## src/rtl/seg7_pkg.sv

```systemverilog
// Shared constants and helpers for the multiplexed 7-segment driver.
// Segment patterns are active-high {g,f,e,d,c,b,a}. Pin polarity is applied at the top level.
package seg7_pkg;

  localparam logic [6:0] SEG_OFF = 7'h00;

  // Entry 15 comes first in the literal, so SEG_TABLE[n] is the pattern for hex digit n.
  localparam logic [15:0][6:0] SEG_TABLE = {
    7'h71, 7'h79, 7'h5E, 7'h39, 7'h7C, 7'h77, 7'h6F, 7'h7F,
    7'h07, 7'h7D, 7'h6D, 7'h66, 7'h4F, 7'h5B, 7'h06, 7'h3F
  };

  // Converts an active-high level to the pin level (common anode drives low to light).
  function automatic logic apply_pol(input logic anode, input logic v);
    return anode ? ~v : v;
  endfunction

endpackage

```

## src/rtl/hex7seg_dec.sv

```systemverilog
// Combinational hex-to-7-segment decoder, active-high output, with a forced-blank input.
module hex7seg_dec
  import seg7_pkg::*;
(
  input  logic [3:0] hex,
  input  logic       blank,
  output logic [6:0] seg
);

  always_comb begin
    seg = SEG_TABLE[hex];
    if (blank) begin
      seg = SEG_OFF;
    end
  end

endmodule

```

## src/rtl/seg7_scan.sv

```systemverilog
// Multiplexed NDIG-digit 7-segment driver: refresh prescaler, dead-time blanking,
// double-buffered display data, leading-zero blanking and selectable pin polarity.
module seg7_scan
  import seg7_pkg::*;
#(
  parameter int unsigned NDIG  = 4,
  parameter int unsigned DIV   = 50000,
  parameter int unsigned DEAD  = 2,
  parameter int unsigned ANODE = 1,
  parameter int unsigned LZB   = 1
) (
  input  logic              clk,
  input  logic              rstn,
  input  logic              en,
  input  logic [4*NDIG-1:0] data,
  input  logic [NDIG-1:0]   dp_in,
  input  logic              load,
  output logic [6:0]        seg,
  output logic              dp,
  output logic [NDIG-1:0]   dig,
  output logic              frame
);

  localparam int unsigned CW  = (DIV > 1) ? $clog2(DIV) : 1;
  localparam int unsigned IW  = (NDIG > 1) ? $clog2(NDIG) : 1;
  localparam logic        POL = (ANODE != 0);

  logic [CW-1:0]     cnt_q, cnt_d;
  logic [IW-1:0]     idx_q, idx_d;
  logic              tick, last_dig, frame_d;
  logic [4*NDIG-1:0] pend_data_q, act_data_q;
  logic [NDIG-1:0]   pend_dp_q, act_dp_q;
  logic [NDIG-1:0]   blank_vec, dig_raw, dig_d;
  logic [3:0]        nib;
  logic [6:0]        seg_dec, seg_raw, seg_d;
  logic              dp_raw, dp_d, lit, zero_run;

  // Prescaler and digit index; frame is looked ahead so the registered pulse
  // lines up with the last cycle of the final slot.
  always_comb begin
    tick     = en && (cnt_q == CW'(DIV - 1));
    last_dig = (idx_q == IW'(NDIG - 1));
    cnt_d    = cnt_q;
    idx_d    = idx_q;
    if (!en) begin
      cnt_d = '0;
      idx_d = '0;
    end else if (tick) begin
      cnt_d = '0;
      idx_d = last_dig ? '0 : idx_q + 1'b1;
    end else begin
      cnt_d = cnt_q + 1'b1;
    end
    frame_d = en && (cnt_d == CW'(DIV - 1)) && (idx_d == IW'(NDIG - 1));
  end

  always_ff @(posedge clk or negedge rstn) begin
    if (!rstn) begin
      cnt_q <= '0;
      idx_q <= '0;
    end else begin
      cnt_q <= cnt_d;
      idx_q <= idx_d;
    end
  end

  // Active copy only changes at the frame boundary; a coincident load bypasses pending.
  always_ff @(posedge clk or negedge rstn) begin
    if (!rstn) begin
      pend_data_q <= '0;
      pend_dp_q   <= '0;
      act_data_q  <= '0;
      act_dp_q    <= '0;
    end else begin
      if (load) begin
        pend_data_q <= data;
        pend_dp_q   <= dp_in;
      end
      if (tick && last_dig) begin
        act_data_q <= load ? data : pend_data_q;
        act_dp_q   <= load ? dp_in : pend_dp_q;
      end
    end
  end

  // A digit is blanked when it and every more-significant nibble are zero (never digit 0).
  always_comb begin
    zero_run  = 1'b1;
    blank_vec = '0;
    for (int k = int'(NDIG) - 1; k >= 0; k--) begin
      zero_run = zero_run && (act_data_q[4*k +: 4] == 4'h0);
      if (k > 0) begin
        blank_vec[k] = zero_run && (LZB != 0);
      end
    end
    nib = act_data_q[4*idx_q +: 4];
  end

  hex7seg_dec u_dec (
    .hex   (nib),
    .blank (blank_vec[idx_q]),
    .seg   (seg_dec)
  );

  always_comb begin
    lit     = en && (cnt_q >= CW'(DEAD));
    seg_raw = lit ? seg_dec : SEG_OFF;
    dp_raw  = lit && act_dp_q[idx_q];
    dig_raw = lit ? (NDIG'(1) << idx_q) : '0;
    for (int b = 0; b < 7; b++) begin
      seg_d[b] = apply_pol(POL, seg_raw[b]);
    end
    dp_d = apply_pol(POL, dp_raw);
    for (int b = 0; b < int'(NDIG); b++) begin
      dig_d[b] = apply_pol(POL, dig_raw[b]);
    end
  end

  always_ff @(posedge clk or negedge rstn) begin
    if (!rstn) begin
      seg   <= {7{POL}};
      dp    <= POL;
      dig   <= {NDIG{POL}};
      frame <= 1'b0;
    end else begin
      seg   <= seg_d;
      dp    <= dp_d;
      dig   <= dig_d;
      frame <= frame_d;
    end
  end

endmodule

```

## config.mk

```make
export PLATFORM = asap7
export DESIGN_NAME = seg7_scan
export DESIGN_NICKNAME = d
export VERILOG_FILES = /design/src/rtl/seg7_pkg.sv /design/src/rtl/hex7seg_dec.sv /design/src/rtl/seg7_scan.sv
export SDC_FILE = /design/constraint.sdc
export NUM_CORES = 1
export LEC_CHECK = 0
export BUFFER_PORTS_ARGS = -buffer_cell BUFx3_ASAP7_75t_R
export CELL_PAD_IN_SITES_DETAIL_PLACEMENT = 1
export CELL_PAD_IN_SITES_GLOBAL_PLACEMENT = 2
export CORE_MARGIN = 1
export CORE_UTILIZATION = 35
export CORNER = BC
export DETAILED_ROUTE_END_ITERATION = 8
export GPL_TIMING_DRIVEN = 0
export PLACE_DENSITY_LB_ADDON = 0.3
export SLEW_MARGIN = 0
export SYNTH_ARGS = -nofsm -noshare
export SYNTH_HDL_FRONTEND = slang
export SYNTH_HIERARCHICAL = 1
export SYNTH_MINIMUM_KEEP_SIZE = 0
export SYNTH_SLANG_ARGS = --single-unit
export TNS_END_PERCENT = 5
```

## constraint.sdc

```tcl
# times in ps, capacitances in fF
create_clock -name clk -period 370 [get_ports clk]
set_clock_uncertainty 15 [all_clocks]
set_input_delay 18.5 -clock clk [delete_from_list [all_inputs] [get_ports clk]]
set_output_delay 18.5 -clock clk [all_outputs]
set_load 10 [all_outputs]
```

==> results of run 1 <==
report_power, final:
group | switching [mW] | internal (mW) | total, mW
Sequential | 0.00976 | 0.242 | 0.252
Clock | 0.109 | 0.107 | 0.216
Combinational | 0.0539 | 0.0516 | 0.106
Total | 0.173 | 0.400 | 0.573
area by class of cell:
class	count	area, um2
buffer	16	1.36
tap	90	2.62
inverter	36	1.62
multi-input combinational	226	22.6
timing repair buffer	105	8.16
sequential	71	26.9
clock buffer	12	1.50
tie	71	3.11
clock inverter	4	0.321
fill	977	80.0
cell usage after synthesis:
cell type and number:
DFFASRHQNx1 71, INVx3 1, AND3x1 16, OA31x2 1, BUFx2 13, XNOR2x1 1, INVx2 1, NAND2x1 66
OR3x1 14, OR2x2 10, OR3x4 4, AND4x2 2, XOR2x2 3, XNOR2x2 1, OR5x2 1, AND5x2 1
OA211x2 12, MAJx2 1, AND4x1 4, AO21x1 10, OR4x2 2, OA21x2 42, AND3x4 1, NOR2x1 4
TIEHIx1 1, AOI21x1 3, OR2x4 1, OR4x1 4, INVx1 34, BUFx6f 2, OAI21x1 10, AND5x1 2
AOI221x1 1, BUFx4f 1, AND2x2 9
worst max-delay path, stage by stage (launching register included):
cell	delay (ps)
DFFASRHQNx1	61
OR5x2	53
OR4x2	40
OAI21x1	12
AND3x4	22
AND5x1	31
AND5x2	30
how the worst max path moves through the flow:
stage / from / to / slack [ps] / cells after the start
floorplan: cnt_q[1]$_DFF_PN0_ / frame$_DFF_PN0_ / 106 / 6
global placement: cnt_q[1]$_DFF_PN0_ / frame$_DFF_PN0_ / 96 / 6
detailed placement: cnt_q[1]$_DFF_PN0_ / frame$_DFF_PN0_ / 94 / 6
CTS: cnt_q[1]$_DFF_PN0_ / frame$_DFF_PN0_ / 90 / 6
global route: cnt_q[1]$_DFF_PN0_ / frame$_DFF_PN0_ / 85 / 6
finish: cnt_q[1]$_DFF_PN0_ / frame$_DFF_PN0_ / 90 / 6
sequential cells by signal, indices dropped and copies added, names as in the netlist:
signal and cells:
seg 7, act_dp_q 4, pend_data_q 16, pend_dp_q 4
idx_q 2, dig 4, cnt_q 16, act_data_q 16
frame 1, dp 1
metrics by stage:
step / hold WS (ps) / setup slack, ps / power [mW] / utilization / std cells
finish: 2.26 / 89.9 / 0.573 / 0.460 / 631
global route: 0.251 / 85.1 / 0.593 / 0.460 / 631
CTS: 0.362 / 90.3 / 0.575 / 0.459 / 629
detailed placement: 19.2 / 93.7 / 0.344 / 0.414 / 545
global placement: 18.8 / 95.8 / 0.343 / 0.414 / 545
floorplan: -22.3 / 106 / 0.320 / - / 420
metal layers:
layer  global-route usage  vias to the layer above  part of all wire
M1                      -                     1466                 -
M2                  0.150                     2031              0.40
M3                  0.132                      138              0.50
M4                 0.0205                       31             0.066
M5                 0.0279                        0             0.032
M6                      0                        0                 0
M7                      0                        -                 0
logic make-up after synthesis:
family,after synthesis,synth area share
adder cells (fa/ha/maj),1,0.00250
flip-flops,71,0.512
AND/OR/NAND/NOR,141,0.251
other,1,0.000832
buffers and inverters,52,0.0566
XOR/XNOR,5,0.0155
AO/OA/AOI/OAI,79,0.162
==> results by group, run 1 <==
CTS
  – TritonCTS Buffers: 9
  – Sink Count: 71
  – Post-CTS setup buffers: 0
  – Root Driver: BUFx4
  – Worst-skew pair later-pin latency: 48 ps
  – Clock Path Buffers: 2
  – Post-CTS sizing: 0
  – Clock slew at reported path FFs: 18 ps
  – CTS tree: done
  – H-Tree Depth: 3
  – Cts-stage hold buffer count: 68

STA
  – Minimum clock period: 280 ps
  – Setup_tns: 0 ps
  – Fmax: 3570 MHz
  – Slew @ Worst Pin: 218 ps
  – RSZ-0062 raised after global routing: no
  – Slew Viols, Final: 0
  – # setup viols final: 0
  – Worst slew margin: 0.320
  – Final period util: 0.757
  – Fin. Hold Viols: 0

Route
  – Initial drt markers: 56
  – Average wire per standard cell: 1.66 um
  – M3 routed WL: 523 um
  – Total Routed Length: 1050 um
  – First-pass DRT Iterations: 3
  – DR DRC count: 0
  – M2 WL: 421 um
  – DR vias: 3666
  – Post-route ant nets: 0
  – Post-DR vias/cell: 5.81
  – Routed wl M4: 69 um

Setup path
  – Crit Path Class: register to register
  – CP Max Fanout: 7
  – R2R Setup Slk: 90 ps
  – WP data required: 390 ps
  – Worst endpoint data arrival time: 300 ps
  – R2r endpoint: frame$_DFF_PN0_
  – Worst r2r path cells: 6
  – Reg2reg start: cnt_q[1]$_DFF_PN0_
  – Setup crit start kind: register
  – CP endpoint kind: register

Logic synthesis
  – Syn Inst Count: 350
  – Synth warnings: 33
  – Area leader, netlist: DFFASRHQNx1
  – Largest cells by area after synthesis: DFFASRHQNx1, NAND2x1, OA21x2
  – Mean area per synthesized cell: 0.150 um2
  – Mapped cell area: 52.6 um2
  – Seq/Total Area, Yosys: 0.512
  – Post-synthesis cell type count: 35
  – FF+latch count, synth: 71
  – Post-synth top area share: 0.512

Status
  – Status: complete, no violations

Floorplan
  – Die X: 14.3 um
  – Die area: 203 um2
  – Initial Util: 0.355
  – Die height: 14.3 um
  – Io pins: 37
  – Core Box Area: 148 um2
  – Row count: 45

Power and ir drop
  – Pwr Density: 8400 nW/um2
  – IR Drop Worst-Case VDD: 0.00190 V
  – Lkg Pwr: 37.5 nW

Min path
  – Hold Path End: cnt_q[0]$_DFF_PN0_
  – Hold Path Stages: 4
  – Tightest Hold Check Type: input pin to register
  – Hold_sp: en

Placed design
  – GP Congestion: 0.533
  – Post-DP Area: 61.3 um2
  – Post-detail-place hpwl: 705 um
  – Input/output buffers: 35

Cells and area
  – Share of post-route cells with drive strength above 1: 0.425
  – Diodes inserted: 0
  – Commonest non-fill, non-tap cells in the layout: BUFx2, DFFASRHQNx1, TIEHIx1, NAND2x1, OA21x2
  – Layout area overhead: 29.8%
  – Commonest non-fill, non-tap cell in the layout: BUFx2
  – Finished Cell Area: 68.2 um2
  – NumNets Final: 560

Global route
  – Total track usage: 0.0673
  – First-pass GRT wire length: 1760 um
  – Vias in the first global route: 3602
  – Largest net degree at the start of global routing: 71
  – Total grt overflow: 0

Run
  – Reported max-cap violation count: 0
(Power assumes the default switching activity.)
==> run 2, diff against run 1 <==
Clock period 370 ps to 240 ps, I/O delays scaled along.
==> run 2 against run 1 <==
First-iteration DRC count fell by 8.9%. Largest cell class unchanged. Critical path type unchanged. The flow now finishes with violations (negative setup slack). Core utilization rose by 2.8 points. Register-to-register slack got worse by 97 ps. Die area did not move.
==> results by group, run 2 (synthesis gave the netlist of run 1 again) <==
Status
  – Status: complete, but fails checks
  – Violated checks: negative setup slack

Setup path
  – Setup crit start kind: register
  – CP cell instances: BUFx3 -> OR4x1 -> OR4x2 -> XOR2x2 -> AND2x4 -> AND3x1 -> AND5x2
  – CP endpoint kind: register
  – CP max-delay cell: DFFASRHQNx1
  – Reg2reg start: cnt_q[8]$_DFF_PN0_
  – CP peak stage delay: 46 ps
  – Worst endpoint data arrival time: 267 ps
  – R2R Setup Slk: -7 ps
  – R2r endpoint: frame$_DFF_PN0_
  – Crit Path Class: register to register
  – Worst r2r path cells: 7
  – CP Max Fanout: 4
  – Worst path top cell family by delay: simple AND/OR/NAND/NOR gates
  – Worst Path Buf+Inv: 1
  – WP data required: 260 ps

Min path
  – Hold Path End: pend_data_q[1]$_DFF_PN0_
  – Hold Path Stages: 5
  – Tightest Hold Check Type: input pin to register
  – Hold_sp: load

Floorplan
  – Die area: 203 um2
  – Initial Util: 0.355
  – Die height: 14.3 um
  – Row count: 45
  – Io pins: 37
  – Die X: 14.3 um
  – Core Box Area: 148 um2

Global route
  – Total track usage: 0.0711
  – Total grt overflow: 0
  – Largest net degree at the start of global routing: 49
  – First-pass GRT wire length: 1870 um
  – Vias in the first global route: 3915

CTS
  – Root Driver: BUFx4
  – Worst-skew pair later-pin latency: 47 ps
  – CTS tree: done
  – TritonCTS Buffers: 9
  – Clock slew at reported path FFs: 17 ps
  – Sink Count: 71
  – H-Tree Depth: 3
  – Clock Path Buffers: 2

STA
  – Fin. Hold Viols: 0
  – Slew @ Worst Pin: 143 ps
  – Minimum clock period: 247 ps
  – RSZ-0062 raised after global routing: yes
  – Setup WS post-layout: -7.41 ps
  – Slew Viols, Final: 0
  – Final period util: 1.03
  – # setup viols final: 23
  – Worst slew margin: 0.552
  – Fmax: 4040 MHz
  – Hold slack: 5.07 ps

Run
  – Reported max-cap violation count: 0

Power and ir drop
  – Pwr Density: 12800 nW/um2
  – Lkg Pwr: 42.8 nW
  – IR Drop Worst-Case VDD: 0.00287 V

Route
  – DR vias: 3864
  – Initial drt markers: 51
  – Post-route ant nets: 0
  – Total Routed Length: 1120 um
  – Post-DR vias/cell: 5.73
  – Average wire per standard cell: 1.66 um
  – First-pass DRT Iterations: 3
  – DR DRC count: 0

Cells and area
  – Layout area overhead: 37.8%
  – NumNets Final: 603
  – Finished Cell Area: 72.5 um2
  – Share of post-route cells with drive strength above 1: 0.474
  – # fillers: 990
  – Diodes inserted: 0
  – Commonest non-fill, non-tap cell in the layout: BUFx2
  – Seq. cell area: 26.9 um2
  – Multi-input gate area: 22.9 um2
  – Commonest non-fill, non-tap cells in the layout: BUFx2, DFFASRHQNx1, TIEHIx1, NAND2x1, BUFx3
  – Top Registers: act_data_q: 16 flops, cnt_q: 16 flops, pend_data_q: 16 flops

Placed design
  – Post-DP Area: 61.5 um2
  – Post-detail-place hpwl: 709 um
  – Pre-CTS WS: -29.6 ps
  – Input/output buffers: 35
  – GP Congestion: 0.524
## run 2: cell count changes in the layout (fill, tap and decap cells not counted), moves of 2 or more
cell	previous run	this run
BUFx12	1	3
BUFx2	83	100
BUFx3	35	60
BUFx6f	2	6
INVx3	4	2
## run 2: worst max path at each step
stage	from	to	slack, ps	cells after the start
2_1_floorplan	cnt_q[0]$_DFF_PN0_	frame$_DFF_PN0_	-18	6
3_3_place_gp	cnt_q[1]$_DFF_PN0_	frame$_DFF_PN0_	-29	6
3_5_place_dp	cnt_q[1]$_DFF_PN0_	frame$_DFF_PN0_	-30	6
4_1_cts	cnt_q[8]$_DFF_PN0_	frame$_DFF_PN0_	-6	7
5_1_grt	cnt_q[8]$_DFF_PN0_	frame$_DFF_PN0_	-11	7
6_report	cnt_q[8]$_DFF_PN0_	frame$_DFF_PN0_	-7	7
## run 2: metrics by stage
stage	cells	TNS (ps)	total power [mW]	utilization
after floorplan	420	-202	0.494	-
after global placement	545	-557	0.529	0.415
after detailed placement	545	-569	0.530	0.415
after CTS	670	-68.2	0.931	0.486
after global routing	674	-168	0.957	0.489
final	674	-36.9	0.927	0.489
## run 2: timing repair
item,in CTS,in global routing
hold buffers,90,0
resized for setup,14,2
pin swaps,7,3
setup buffers,19,4
endpoints found under the hold margin,119,0
setup endpoints to repair,29,28
## run 2: cell type report
class,count,share of cell area
tap,90,0.0362
clock buffer,15,0.0268
multi-input combinational,226,0.316
timing repair buffer,148,0.161
tie,71,0.0429
sequential,71,0.371
inverter,36,0.0225
buffer,16,0.0225
clock inverter,1,0.00101
## run 2: power breakdown
part | switching [mW] | total, mW | internal (mW)
clock network | 0.158 | 0.362 | 0.204
registers | 0.0128 | 0.386 | 0.373
logic | 0.0888 | 0.179 | 0.0906
total | 0.260 | 0.927 | 0.668
## run 2: layer usage
metal	global-route usage	wire length (um)	vias up
M7	0	0	-
M6	0	0	0
M5	0.0277	39	0
M4	0.0174	51	30
M3	0.150	578	126
M2	0.150	446	2157
M1	-	-	1551
## run 2: tightest hold or removal path, cell delays in order
cell	delay (ps)
BUFx2	11
BUFx3	12
BUFx2	16
AO21x1	15
BUFx2	14
==> run 3, diff against run 2 <==
Settings changed: CORE_ASPECT_RATIO set to 0.6, HOLD_SLACK_MARGIN set to 12.0.
==> run 3 against run 2 <==
The run still ends with negative setup slack unresolved. Core utilization grew 2.6 points. Non-clock buffer count grew 34. Power shrank 6.6%.
==> results by group, run 3 (synthesis gave the netlist of run 1 again) <==
Power and ir drop
  – Net switching power: 0.262 mW
  – Lkg Pwr: 45.7 nW
  – Pwr Density: 11600 nW/um2
  – Combinational power share: 0.225
  – IR Drop Worst-Case VDD: 0.00403 V
  – Internal power: 0.604 mW
  – Switching Share: 0.303
  – Seq pwr share: 0.446
  – Clock power share: 0.329

Floorplan
  – Initial Util: 0.363
  – Die X: 17.8 um
  – Die height: 11.5 um
  – Core Box Area: 145 um2
  – Die area: 205 um2
  – Io pins: 37
  – Row count: 34

STA
  – # setup viols final: 23
  – Slew Viols, Final: 0
  – RSZ-0062 raised after global routing: yes
  – Fmax: 4030 MHz
  – Setup_tns: -67.8 ps
  – Worst slew margin: 0.360
  – Fin. Hold Viols: 0
  – Minimum clock period: 248 ps
  – Slew @ Worst Pin: 205 ps
  – Final period util: 1.03
  – Setup WS post-layout: -8.08 ps
  – Hold slack: 18.5 ps

Cells and area
  – Share of post-route cells with drive strength above 1: 0.508
  – NumNets Final: 637
  – Layout area overhead: 41.7%
  – Commonest non-fill, non-tap cells in the layout: BUFx2, DFFASRHQNx1, TIEHIx1, NAND2x1, BUFx3
  – Seq. cell area: 26.9 um2
  – Diodes inserted: 0
  – Finished Layout Cells: 686
  – # fillers: 1041
  – Post-Route Utilization: 0.515
  – Top Registers: act_data_q: 16 flops, cnt_q: 16 flops, pend_data_q: 16 flops
  – Multi-input gate area: 23.1 um2
  – Commonest non-fill, non-tap cell in the layout: BUFx2

CTS
  – H-Tree Depth: 3
  – TritonCTS Buffers: 9
  – Clock slew at reported path FFs: 17 ps
  – Worst-skew pair later-pin latency: 47 ps
  – CTS tree: done
  – Root Driver: BUFx4
  – Clock Path Buffers: 2
  – Sink Count: 71

Min path
  – Tightest Hold Check Type: input pin to asynchronous set/reset pin

Route
  – DR vias: 4186
  – Average wire per standard cell: 1.81 um
  – DR DRC count: 0
  – Total Routed Length: 1240 um
  – Post-DR vias/cell: 6.10
  – M3 routed WL: 576 um
  – M2 WL: 554 um
  – Post-route ant nets: 0
  – First-pass DRT Iterations: 4
  – Routed wl M4: 84 um
  – DR top layer: M5
  – Initial drt markers: 36

Global route
  – Vias in the first global route: 4118
  – Total grt overflow: 0
  – Total track usage: 0.0754
  – First-pass GRT wire length: 2000 um
  – Largest net degree at the start of global routing: 60

Placed design
  – Pre-CTS WS: -28.6 ps
  – GP Congestion: 0.537
  – Post-detail-place hpwl: 762 um
  – Placed cells: 523
  – Input/output buffers: 35

Setup path
  – CP Max Fanout: 4
  – Worst endpoint data arrival time: 268 ps
  – WP data required: 260 ps
  – Setup crit start kind: register
  – CP endpoint kind: register
  – Crit Path Class: register to register

Status
  – Violated checks: negative setup slack
  – Status: complete, but fails checks

Run
  – Reported max-cap violation count: 0
==> run 3: cell types whose count changed in the layout (fill, tap and decap cells not counted), sizes merged <==
cell and delta:
BUF +32, INV +2
==> run 3: what timing repair did <==
item	4_1_cts	5_1_grt
setup endpoints to repair	29	27
pin swaps	11	7
endpoints found under the hold margin	141	12
setup buffers	20	11
hold buffers	114	1
cloned	0	1
gates resized for setup	16	12
==> run 3: cell type report <==
type,instances,area share
inverter,36,0.0223
multi-input combinational,226,0.310
clock inverter,3,0.00293
tie,71,0.0417
sequential,71,0.361
buffer,16,0.0243
tap,68,0.0266
clock buffer,13,0.0176
timing repair buffer,182,0.194
==> run 3: worst paths after layout <==
check | startpoint | endpoint | slack [ps] | cells after the start
worst min-delay path | rstn | dig[2]$_DFF_PN1_ | 18 | 6
max in group asynchronous | rstn | act_dp_q[0]$_DFFE_PN0P_ | 117 | 6
worst min register to register | cnt_q[13]$_DFF_PN0_ | cnt_q[13]$_DFF_PN0_ | 31 | 1
worst max-delay path | cnt_q[8]$_DFF_PN0_ | frame$_DFF_PN0_ | -8 | 7
min in group clk | load | pend_data_q[1]$_DFF_PN0_ | 19 | 6
worst max register to register | cnt_q[8]$_DFF_PN0_ | frame$_DFF_PN0_ | -8 | 7
==> run 3: power by group through the flow <==
stage,registers [mW],clock network (mW),logic (mW)
after floorplan,0.395,0,0.0988
after global placement,0.397,0,0.132
after detailed placement,0.397,0,0.134
after CTS,0.386,0.293,0.189
after global routing,0.387,0.303,0.205
final,0.386,0.285,0.195
==> run 3: per-layer routing <==
layer / global-route usage / vias up
M7: 0 / -
M6: 0 / 0
M5: 0.0175 / 0
M4: 0.0213 / 29
M3: 0.145 / 172
M2: 0.186 / 2365
M1: - / 1620
==> run 3: worst max-delay path, cell delays in order (launching register included) <==
cell	delay [ps]
DFFASRHQNx1	48
BUFx3	19
OR4x1	28
OR4x2	37
XOR2x2	27
AND2x4	14
AND3x1	18
AND5x2	29
==> run 3: per-stage QoR <==
stage               cell area [um2]  power [mW]
floorplan                      55.8       0.494
global placement               60.9       0.530
detailed placement             60.9       0.531
CTS                            72.9       0.868
global route                   74.5       0.895
finish                         74.5       0.866
